--- src/rtl/gas_safety_controller.sv ---
// -----------------------------------------------------------------------------
// gas_safety_controller
//
// Purpose:
//    Sequencing controller for the home gas-safety path. Filters the 3-bit
//    sensor gas level with consecutive-cycle confirmation and drives the
//    ventilation fan, gas supply valve, buzzer and warning LED through a
//    four-state machine (IDLE / WARN / ALARM / VENT). It also keeps a
//    saturating count of ALARM entries.
//
// Parameters:
//    WARN_LVL     gas_lvl threshold (inclusive) for the warning condition
//    ALARM_LVL    gas_lvl threshold (inclusive) for the alarm condition
//    CONFIRM_CYC  consecutive cycles a condition must hold before acting
//    VENT_CYC     ventilation hold time in cycles
//
// Ports:
//    clk          system clock, rising edge
//    arst_n       asynchronous active-low reset
//    gas_lvl      sensor gas level (synchronous to clk)
//    ack          user acknowledge, level-sampled
//    fan_on       ventilation fan enable
//    valve_close  close gas supply valve
//    buzzer       audible alarm
//    led_warn     warning indicator
//    state        current state: 0 IDLE, 1 WARN, 2 ALARM, 3 VENT
//    alarm_cnt    ALARM entries since reset, saturating at 255
//
// Build option:
//    GAS_CTRL_AUTOCLEAR_EN  when defined, ALARM also exits to VENT once LO is
//                           confirmed, without an acknowledge.
// -----------------------------------------------------------------------------
module gas_safety_controller #(
   parameter logic [2:0] WARN_LVL    = 3'd2,
   parameter logic [2:0] ALARM_LVL   = 3'd5,
   parameter int         CONFIRM_CYC = 4,
   parameter int         VENT_CYC    = 16
) (
   input  logic       clk,
   input  logic       arst_n,
   input  logic [2:0] gas_lvl,
   input  logic       ack,
   output logic       fan_on,
   output logic       valve_close,
   output logic       buzzer,
   output logic       led_warn,
   output logic [1:0] state,
   output logic [7:0] alarm_cnt
);

   typedef enum logic [1:0] {
      IDLE  = 2'd0,
      WARN  = 2'd1,
      ALARM = 2'd2,
      VENT  = 2'd3
   } state_e;

   localparam int CW = 4;
   localparam logic [CW-1:0] CONF_MAX = CW'(CONFIRM_CYC);
   localparam logic [CW-1:0] CONF_PRE = CW'(CONFIRM_CYC - 1);

   state_e        state_q, state_d;
   logic [CW-1:0] hi_cnt_q, hi_cnt_d;
   logic [CW-1:0] mid_cnt_q, mid_cnt_d;
   logic [CW-1:0] lo_cnt_q, lo_cnt_d;
   logic [7:0]    vent_q, vent_d;
   logic [7:0]    alarm_cnt_q, alarm_cnt_d;
   logic          fan_q, fan_d;
   logic          valve_q, valve_d;
   logic          buzzer_q, buzzer_d;
   logic          led_q, led_d;

   logic hi, mid, lo;
   logic hi_conf, mid_conf, lo_conf;
   logic trans;

   assign hi  = (gas_lvl >= ALARM_LVL);
   assign mid = (gas_lvl >= WARN_LVL);
   assign lo  = ~mid;

   // Confirmed on the edge where the counter would reach CONFIRM_CYC; a
   // counter already saturated keeps the condition confirmed.
   assign hi_conf  = hi  && (hi_cnt_q  >= CONF_PRE);
   assign mid_conf = mid && (mid_cnt_q >= CONF_PRE);
   assign lo_conf  = lo  && (lo_cnt_q  >= CONF_PRE);

   function automatic logic [CW-1:0] sat_inc(input logic [CW-1:0] c);
      return (c >= CONF_MAX) ? CONF_MAX : c + 1'b1;
   endfunction

   always_comb begin
      // NOTE: every always_comb output gets a default first so no path
      // through the case/if tree can leave it unassigned and infer a latch.
      state_d     = state_q;
      vent_d      = vent_q;
      alarm_cnt_d = alarm_cnt_q;
      fan_d       = 1'b0;
      valve_d     = 1'b0;
      buzzer_d    = 1'b0;
      led_d       = 1'b0;

      unique case (state_q)
         IDLE: begin
            if (hi_conf)       state_d = ALARM;
            else if (mid_conf) state_d = WARN;
         end
         WARN: begin
            if (hi_conf)      state_d = ALARM;
            else if (lo_conf) state_d = IDLE;
         end
         ALARM: begin
            // ack is only honoured together with LO; it is never latched.
            if (ack && lo) state_d = VENT;
`ifdef GAS_CTRL_AUTOCLEAR_EN
            else if (lo_conf) state_d = VENT;
`endif
         end
         VENT: begin
            // Re-alarm wins over timer expiry on the same edge.
            if (hi_conf)             state_d = ALARM;
            else if (vent_q == 8'd0) state_d = IDLE;
            else                     vent_d  = vent_q - 8'd1;
         end
         default: state_d = IDLE;
      endcase

      trans = (state_d != state_q);

      // Loading VENT_CYC-1 on entry and leaving at 0 gives exactly VENT_CYC
      // edges from the entry edge to the IDLE edge.
      if (trans && state_d == VENT) vent_d = 8'(VENT_CYC - 1);

      if (trans && state_d == ALARM && alarm_cnt_q != 8'hFF)
         alarm_cnt_d = alarm_cnt_q + 8'd1;

      hi_cnt_d  = (trans || !hi)  ? '0 : sat_inc(hi_cnt_q);
      mid_cnt_d = (trans || !mid) ? '0 : sat_inc(mid_cnt_q);
      lo_cnt_d  = (trans || !lo)  ? '0 : sat_inc(lo_cnt_q);

      // Actuators decode from the next state so they register on the same
      // edge as the state transition.
      unique case (state_d)
         IDLE:  ;
         WARN:  begin fan_d = 1'b1; led_d = 1'b1; end
         ALARM: begin fan_d = 1'b1; valve_d = 1'b1; buzzer_d = 1'b1; led_d = 1'b1; end
         VENT:  begin fan_d = 1'b1; valve_d = 1'b1; end
         default: ;
      endcase
   end

   // NOTE: all state registers, including the counters, are reset so an
   // arst_n pulse aborts any partial confirmation or ventilation count.
   always_ff @(posedge clk or negedge arst_n) begin
      if (!arst_n) begin
         state_q     <= IDLE;
         hi_cnt_q    <= '0;
         mid_cnt_q   <= '0;
         lo_cnt_q    <= '0;
         vent_q      <= '0;
         alarm_cnt_q <= '0;
         fan_q       <= 1'b0;
         valve_q     <= 1'b0;
         buzzer_q    <= 1'b0;
         led_q       <= 1'b0;
      end else begin
         // NOTE: non-blocking assignments so every register samples the
         // pre-edge values regardless of statement order.
         state_q     <= state_d;
         hi_cnt_q    <= hi_cnt_d;
         mid_cnt_q   <= mid_cnt_d;
         lo_cnt_q    <= lo_cnt_d;
         vent_q      <= vent_d;
         alarm_cnt_q <= alarm_cnt_d;
         fan_q       <= fan_d;
         valve_q     <= valve_d;
         buzzer_q    <= buzzer_d;
         led_q       <= led_d;
      end
   end

   assign state       = state_q;
   assign alarm_cnt   = alarm_cnt_q;
   assign fan_on      = fan_q;
   assign valve_close = valve_q;
   assign buzzer      = buzzer_q;
   assign led_warn    = led_q;

endmodule
--- config.mk ---
export PLATFORM = ihp-sg13g2
export DESIGN_NAME = gas_safety_controller
export DESIGN_NICKNAME = d
export VERILOG_FILES = /design/src/rtl/gas_safety_controller.sv
export SDC_FILE = /design/constraint.sdc
export NUM_CORES = 1
export LEC_CHECK = 0
export ABC_AREA = 1
export BUFFER_PORTS_ARGS = -buffer_cell sg13g2_buf_2
export CORE_UTILIZATION = 30
export CTS_CLUSTER_SIZE = 7
export DETAILED_ROUTE_END_ITERATION = 8
export SLEW_MARGIN = 40
export SYNTH_ARGS = -nofsm -noshare
export SYNTH_HDL_FRONTEND = slang
export SYNTH_SLANG_ARGS = --single-unit
--- constraint.sdc ---
create_clock -name clk -period 2.8 [get_ports clk]
set_clock_uncertainty 0.1 [all_clocks]
set_input_delay 0.56 -clock clk [delete_from_list [all_inputs] [get_ports clk]]
set_output_delay 0.56 -clock clk [all_outputs]
set_load 0.02 [all_outputs]
==> impl_metrics.ini, run 1 <==
[status]
outcome = finished clean

[setup_path]
crit_path_end_kind = flop
critical-path-max-stage-delay_ns = 0.29
reg2reg_depth = 11
timing.rr.end = alarm_cnt[5]$_DFFE_PN0P_
crit_family = simple AND/OR/NAND/NOR gates
worstPathRequired_ns = 2.80
path_buf_inv = 3
crit_path_start_kind = primary input
worstPathArrival_ns = 1.81
crit_path_top_delay_cell = nand4_1
r2r-start = state[0]$_DFF_PN0_
cp_cell_sequence = buf_2 > nor2_2 > nand4_1 > inv_2 > nor2_2 > nand3_1 > nand2_1 > nand2_2 > buf_1 > nand2_2 > nand2_1 > nand2_1
cp_max_fo = 8
crit_type = in -> reg
r2r_slack_ns = 1.17
crit_top_cell = nand2_1

[clocking]
clkLatencyLatePin_ns = 0.22
cts_tree = built
cts_root_buf = buf_4
postCtsSetupBuffers = 0
ctsResizeCount = 0
clk_pin_slew_ns = 0.04
cts_hold_buf = 0
cts_buffer_depth = 2
clock-sinks = 30
numCtsBuffers = 9
htree_levels = 3

[timing]
hold_viol_final = 0
final_max_slew_viol_count = 0
final.period_utilization_pct = 64.8
fanout_violations = 0
relSlewSlack_pct = 87.4
setup_tns_ns = 0
fmax_mhz = 552
setup-violations-final = 0
finalWorstPathRequiredPeriod_ns = 1.81
worst_pin_slew_ns = 0.315
rsz0062_at_grt = no

[detailed_routing]
drt-total-wl_um = 4010
metal4_length_um = 69
wl_metal3_um = 1810
wl_per_cell_um = 20.0
wl_metal2_um = 2140
drt_pass1_iterations = 4
drc = 0
vias_per_cell = 5.51
vias = 1107
drtIter0Drc = 50
ant_nets = 0

[cells_and_area]
antenna_cells = 0
fillCellCount = 556
design_area_um2 = 2960
area_delta_synth_final_pct = 12.1
post-route-util_pct = 35.0
final_nets = 207
drive_gt1_share_pct = 20.9
stdcell_count = 201

[grt]
overflow = 0
grt_pass1_wl_um = 6390
grt_max_degree = 9
grt_pass1_vias = 1120
antenna_found_initial = 0
grt_usage_pct = 3.67

[pwr]
powerDensity_nw_per_um2 = 510
power_frac_seq_pct = 56.3
share_comb_of_total_power_pct = 29.1
p_int_mw = 1.07
vdd_drop_max_v = 0.00410
pwr-share-clk_pct = 14.7
switchingPower_mw = 0.440
p_leak_nw = 354
power_mw = 1.51
switching_share_pct = 29.2

[floorplan]
dieArea_um2 = 16600
die_w_um = 129
die_h_um = 129
placementRows = 24
io_pins = 20
core_area_um2 = 8450
start_util_pct = 31.2
nWellTaps = 0

[logic_synthesis]
synth_xor_area_share_pct = 3.30
synth-simple-area-share_pct = 30.6
synth_compound_area_share_pct = 4.33
synth_comb_area_leader = simple AND/OR/NAND/NOR gates
ys_seq_area_share_pct = 55.7
synthCells = 168
yosysTopAreaCellShare_pct = 55.7
synth_top_area_cell = dfrbpq_1
synth.area.mux_share_pct = 0
synth.avg_cell_area_um2 = 15.7
synthTopCellsByArea = dfrbpq_1 56%, nand2_1 11%, nand3_1 5.5%
ys_ff_latch = 30
synth_area_um2 = 2640
synth_fp_nets = 174
synth_cell_types = 24
synth_ff_type = dfrbpq_1
synth.yosys.warnings = 1

[place]
gp_congestion = 0.454
placed_cells = 190
dpl_cell_area_um2 = 2820
port_buffers = 19
dp_hpwl_um = 3050

[min_path]
hp-class = reg -> reg
hold_start = vent_q[7]$_DFFE_PN0P_
hold_end = vent_q[7]$_DFFE_PN0P_
min_path_cells = 2

[run]
maxCapViolations = 0
-- how the worst max path moves through the flow --
stage	cells after the start	endpoint	start	slack [ns]
CTS	12	alarm_cnt[6]$_DFFE_PN0P_	gas_lvl[2]	0.98
global route	12	alarm_cnt[6]$_DFFE_PN0P_	gas_lvl[2]	0.81
finish	12	alarm_cnt[5]$_DFFE_PN0P_	gas_lvl[2]	0.99
detailed placement	12	alarm_cnt[0]$_DFFE_PN0P_	gas_lvl[2]	0.76
floorplan	10	alarm_cnt[0]$_DFFE_PN0P_	gas_lvl[2]	1.16
global placement	12	alarm_cnt[6]$_DFFE_PN0P_	gas_lvl[2]	0.75
-- logic make-up (layout without fill, tap and decap cells) --
group / count (synthesis) / after routing
AO/OA/AOI/OAI: 12 / 12
AND/OR/NAND/NOR: 96 / 96
buffers and inverters: 24 / 57
flip-flops: 30 / 30
XOR/XNOR: 6 / 6
-- synth_stat cells, types with 2 or more instances --
cell      count
a21oi_1       7
dfrbpq_1     30
inv_1        19
inv_2         2
nand2_1      40
nand2_2       4
nand2b_1      4
nand3_1      16
nor2_1       12
nor2_2        4
nor2b_1       7
nor3_1        4
o21ai_1       4
xnor2_1       3
xor2_1        3
-- placed cells by master (no fill, tap or decap) --
master    count
nor2_1       12
buf_4         9
nor2b_1       7
nor3_1        4
xor2_1        3
nand4_1       1
buf_1         5
dfrbpq_1     30
nor2_2        4
nand3_1      16
a21oi_2       1
inv_2         2
and2_1        1
inv_4         1
nand2b_1      4
xnor2_1       3
o21ai_1       4
nand2_1      40
nor2b_2       1
a21oi_1       7
nand3b_1      1
buf_2        19
nor3_2        1
inv_1        21
nand2_2       4
-- tightest hold or removal path, delay by kind of cell (launching register included) --
kind                   cells  cell delay [ns]
flip-flops                 1             0.18
buffers and inverters      1             0.03
AND/OR/NAND/NOR            1             0.04
-- flip-flops by register name, summed over array words and instances (netlist names) --
signal / flops
hi_cnt_q: 3
buzzer: 1
alarm_cnt: 8
vent_q: 8
lo_cnt_q: 3
fan_on: 1
led_warn: 1
state: 2
mid_cnt_q: 3
-- routing by layer --
layer / track usage (%) / vias up / part of all wire [%]
Metal5: 0 / - / 0
Metal4: 0.0862 / 0 / 1.7
Metal3: 6.20 / 14 / 45
Metal2: 8.68 / 477 / 53
Metal1: - / 616 / -
-- power by group through the flow --
stage	logic (mW)	clock network, mW	registers, mW
after floorplan	0.319	0	0.868
after global placement	0.438	0	0.857
after detailed placement	0.440	0	0.858
after CTS	0.443	0.229	0.851
after global routing	0.492	0.250	0.862
final	0.438	0.221	0.848
-- area by class of cell --
class	instances	area, um^2	share of cell area (%)
Sequential cell	30	1470	49.7
Multi-Input combinational cell	114	1010	34.1
Timing Repair Buffer	24	209	7.06
Clock buffer	9	131	4.42
Inverter	22	129	4.36
Clock inverter	2	10.9	0.368
-- per-stage QoR --
step,hold WS [ns],setup WS (ns)
after global placement,0.175,0.751
after detailed placement,0.181,0.761
after CTS,0.190,0.979
final,0.186,0.987
after global routing,0.211,0.806
after floorplan,0.165,1.16
(Power assumes the default switching activity.)
==> inputs of run 2 (changes only) <==
ABC_AREA = 0   (was 1)
clock period = 1.85 ns   (was 2.8 ns; I/O delays follow)
==> impl_metrics.ini, run 2 <==
[cells_and_area]
final_nets = 185
drive_gt1_share_pct = 19.0
area_delta_synth_final_pct = 12.4
final_common_cell = dfrbpq_1
final_cell_mix = 30 x dfrbpq_1, 19 x buf_2, 11 x nor2_1, 11 x a21oi_1, 10 x nand3_1
seqCellArea_um2 = 1470
multiInputGateArea_um2 = 1100
design_area_um2 = 2970
fillCellCount = 553
antenna_cells = 0

[timing]
setup-violations-final = 0
fin_ws_ns = 0.493
fmax_mhz = 737
worst_pin_slew_ns = 0.308
fanout_violations = 0
hold_viol_final = 0
final_max_slew_viol_count = 0
hold_slack_ns = 0.173
setup_tns_ns = 0
finalWorstPathRequiredPeriod_ns = 1.36
final.period_utilization_pct = 73.4
relSlewSlack_pct = 87.7
rsz0062_at_grt = no

[detailed_routing]
drt-total-wl_um = 4360
drc = 0
wl_metal2_um = 2370
wl_per_cell_um = 24.3
vias_per_cell = 6.34
ant_nets = 0
drtIter0Drc = 59
vias = 1135
wl_metal3_um = 1980
drt_pass1_iterations = 4
metal4_length_um = 7

[floorplan]
nWellTaps = 0
core_area_um2 = 8450
die_h_um = 129
die_w_um = 129
io_pins = 20
placementRows = 24
dieArea_um2 = 16600
start_util_pct = 31.3

[logic_synthesis]
synth_top_area_cell = dfrbpq_1
synth_fp_nets = 152
yosysTopAreaCellShare_pct = 55.6
synth.top_cells.by_count = 30 x dfrbpq_1, 11 x a21oi_1, 11 x nor2_1
synth.yosys.warnings = 1
synthCells = 146
yosysMostFrequentCell = dfrbpq_1
synth_ff_type = dfrbpq_1
synth_cell_types = 27
synth.avg_cell_area_um2 = 18.1
synth_area_um2 = 2640
ys_seq_area_share_pct = 55.6
synthTopCellsByArea = dfrbpq_1 56%, a21oi_1 3.8%, nor4_1 3.7%
ys_ff_latch = 30

[grt]
overflow = 0
grt_pass1_wl_um = 6930
grt_usage_pct = 3.93
grt_pass1_vias = 1197
antenna_found_initial = 0
grt_max_degree = 9

[setup_path]
worstPathArrival_ns = 1.36
crit_type = reg -> reg
critical-path-max-stage-delay_ns = 0.32
cp_max_fo = 7
crit_path_start_kind = flop
path_buf_inv = 1
crit_family = compound AO/OA/AOI/OAI gates
cp_cell_sequence = a21oi_1 > o21ai_1 > buf_1 > or4_1 > mux2_1
crit_path_end_kind = flop
crit_path_top_delay_cell = o21ai_1
worstPathRequired_ns = 1.86

[min_path]
hp-class = reg -> reg

[clocking]
cts_tree = built
clkLatencyLatePin_ns = 0.22
numCtsBuffers = 9
clk_pin_slew_ns = 0.04
clock-sinks = 30
cts_root_buf = buf_4
cts_hold_buf = 0
postCtsSetupBuffers = 0
cts_buffer_depth = 2
ctsResizeCount = 0
htree_levels = 3

[place]
gp_congestion = 0.470
dp_hpwl_um = 3350
dp_slack_ns = 0.352
port_buffers = 19
dpl_cell_area_um2 = 2830

[pwr]
p_leak_nw = 353
vdd_drop_max_v = 0.00289
power_mw = 1.98
powerDensity_nw_per_um2 = 668

[run]
maxCapViolations = 0

[status]
outcome = finished clean
==> run 2: cell count changes after synthesis, moves of 6 or more <==
| cell | change |
|---|---|
| nand2_1 | -34 |
| nor4_1 | +9 |
| inv_1 | -13 |
| and2_1 | +8 |
| nand3_1 | -6 |
==> run 2: final cells by class <==
cell class | count | share of cell area (%)
multi-input combinational | 106 | 37.1
inverter | 6 | 1.10
clock buffer | 9 | 4.40
timing repair buffer | 26 | 7.51
clock inverter | 2 | 0.367
sequential | 30 | 49.5
==> run 2: logic make-up after synthesis <==
group	Yosys count	synth area share [%]
simple gates	72	27.0
compound gates	26	9.68
xor+xnor	3	1.65
flops	30	55.6
buf+inv	10	2.61
mux	5	3.43
==> run 2: worst paths after layout <==
path                                       startpoint               endpoint  slack [ns]  depth (start not counted)
worst min-delay path            lo_cnt_q[2]$_DFF_PN0_  lo_cnt_q[1]$_DFF_PN0_        0.17                          1
worst max register to register  hi_cnt_q[0]$_DFF_PN0_  vent_q[2]$_DFFE_PN0P_        0.49                          5
worst min register to register  lo_cnt_q[2]$_DFF_PN0_  lo_cnt_q[1]$_DFF_PN0_        0.17                          1
max in group asynchronous                      arst_n       fan_on$_DFF_PN0_        0.93                          3
min in group asynchronous                      arst_n  vent_q[4]$_DFFE_PN0P_        0.25                          1
worst max-delay path            hi_cnt_q[0]$_DFF_PN0_  vent_q[2]$_DFFE_PN0P_        0.49                          5
==> run 2: report_power, final <==
part	switching, mW	total [mW]	internal (mW)
Sequential	0.0933	1.20	1.11
Combinational	0.256	0.448	0.192
Clock	0.152	0.333	0.180
==> run 2: layer usage <==
metal,vias to the layer above,GRT usage (%),share of wire (%)
Metal1,620,-,-
Metal2,512,9.25,54
Metal3,3,6.73,46
Metal4,0,0,0.16
Metal5,-,0,0
==> run 2: per-stage QoR <==
step	std cells	util (%)
after global placement	168	33.5
after global routing	179	35.2
after floorplan	146	-
final	179	35.2
after detailed placement	168	33.5
after CTS	179	35.2
==> inputs of run 3 (changes only) <==
clock period = 1.3 ns   (was 1.85 ns; I/O delays follow)
==> impl_metrics.ini, run 3 (synthesis gave the netlist of run 2 again) <==
[status]
outcome = finished clean

[setup_path]
crit_path_end_kind = flop
timing.rr.end = vent_q[6]$_DFFE_PN0P_
crit_path_start_kind = flop
r2r_slack_ns = 0.12
r2r-start = hi_cnt_q[0]$_DFF_PN0_
critical-path-max-stage-delay_ns = 0.20
path_buf_inv = 1
crit_type = reg -> reg
cp_max_fo = 6
cp_cell_sequence = a21oi_1 > o21ai_1 > buf_2 > nor4_1 > mux2_1
worstPathArrival_ns = 1.19
crit_path_top_delay_cell = dfrbpq_1
reg2reg_depth = 5
crit_family = compound AO/OA/AOI/OAI gates
worstPathRequired_ns = 1.31

[pwr]
vdd_drop_max_v = 0.00435
share_comb_of_total_power_pct = 23.5
p_int_mw = 2.14
power_frac_seq_pct = 59.9
pwr-share-clk_pct = 16.6
powerDensity_nw_per_um2 = 942
power_mw = 2.85
p_leak_nw = 350
switching_share_pct = 25.2
switchingPower_mw = 0.718

[clocking]
clk_pin_slew_ns = 0.04
numCtsBuffers = 9
htree_levels = 3
cts_buffer_depth = 2
postCtsSetupBuffers = 0
cts_root_buf = buf_4
clkLatencyLatePin_ns = 0.22
cts_tree = built
clock-sinks = 30

[floorplan]
core_area_um2 = 8450
placementRows = 24
io_pins = 20
start_util_pct = 31.3
die_h_um = 129
die_w_um = 129
dieArea_um2 = 16600
nWellTaps = 0

[timing]
fanout_violations = 0
hold_slack_ns = 0.173
fin_ws_ns = 0.121
setup-violations-final = 0
worst_pin_slew_ns = 0.236
fmax_mhz = 848
final.period_utilization_pct = 90.7
finalWorstPathRequiredPeriod_ns = 1.18
relSlewSlack_pct = 90.6
rsz0062_at_grt = no
final_max_slew_viol_count = 0
hold_viol_final = 0

[detailed_routing]
ant_nets = 0
drc = 0
drtIter0Drc = 78
vias_per_cell = 6.10
vias = 1135
drt-total-wl_um = 4350
wl_per_cell_um = 23.4
drt_pass1_iterations = 4

[min_path]
hp-class = in -> async

[cells_and_area]
fillCellCount = 550
final_common_cell = dfrbpq_1
area_delta_synth_final_pct = 14.7
final_cell_mix = 30 x dfrbpq_1, 20 x buf_2, 13 x buf_1
drive_gt1_share_pct = 19.9
final_nets = 192
seqCellArea_um2 = 1470
multiInputGateArea_um2 = 1110
antenna_cells = 0

[place]
port_buffers = 19
dp_hpwl_um = 3410
dp_slack_ns = -0.0572
gp_congestion = 0.471

[grt]
grt_usage_pct = 4.16
gr-usage-metal4_pct = 0
antenna_found_initial = 0
metal2_usage_pct = 9.68
grt.busiest_layer = Metal2
grt_use_metal3_pct = 7.22
grt_max_degree = 9
grt_pass1_wl_um = 7140
overflow = 0
grt_pass1_vias = 1196

[run]
maxCapViolations = 0
==> run 3: how the worst max path moves through the flow <==
stage,start,endpoint,slack [ns],cells after the start
after floorplan,gas_lvl[1],vent_q[6]$_DFFE_PN0P_,0.04,5
after global placement,gas_lvl[1],lo_cnt_q[0]$_DFF_PN0_,-0.02,6
after detailed placement,gas_lvl[1],mid_cnt_q[0]$_DFF_PN0_,-0.06,6
after CTS,state[1]$_DFF_PN0_,vent_q[4]$_DFFE_PN0P_,0.07,5
after global routing,vent_q[3]$_DFFE_PN0P_,vent_q[2]$_DFFE_PN0P_,0.02,4
final,hi_cnt_q[0]$_DFF_PN0_,vent_q[6]$_DFFE_PN0P_,0.12,5
==> run 3: through the flow <==
step | std cells | utilization [%] | setup TNS [ns] | area, um^2
5_1_grt | 186 | 35.9 | 0 | 3030
3_5_place_dp | 175 | 34.1 | -0.237 | 2880
6_report | 186 | 35.9 | 0 | 3030
2_1_floorplan | 146 | - | 0 | 2640
4_1_cts | 186 | 35.8 | 0 | 3020
3_3_place_gp | 175 | 34.1 | -0.0211 | 2880
==> run 3: area by class of cell <==
type | count | area share [%]
repair buffers | 33 | 9.10
flip-flops and latches | 30 | 48.5
multi-input cells | 106 | 36.6
inverters | 6 | 1.08
clock buffers | 9 | 4.31
clock inverters | 2 | 0.359
==> run 3: power groups by stage <==
stage	sequential, mW	clock [mW]	combinational, mW
floorplan	1.75	0	0.409
global placement	1.72	0	0.674
detailed placement	1.72	0	0.673
CTS	1.71	0.487	0.680
global route	1.73	0.532	0.761
finish	1.71	0.474	0.671
==> run 3: timing repair <==
item                                    4_1_cts  5_1_grt
hold buffers                                  0        0
gates resized for setup                       0        2
endpoints found under the setup margin        0        4
==> run 3: per-layer routing <==
metal   vias up  wire length, um
Metal4        0               21
Metal3        6             2080
Metal5        -                0
Metal2      493             2250
Metal1      636                -
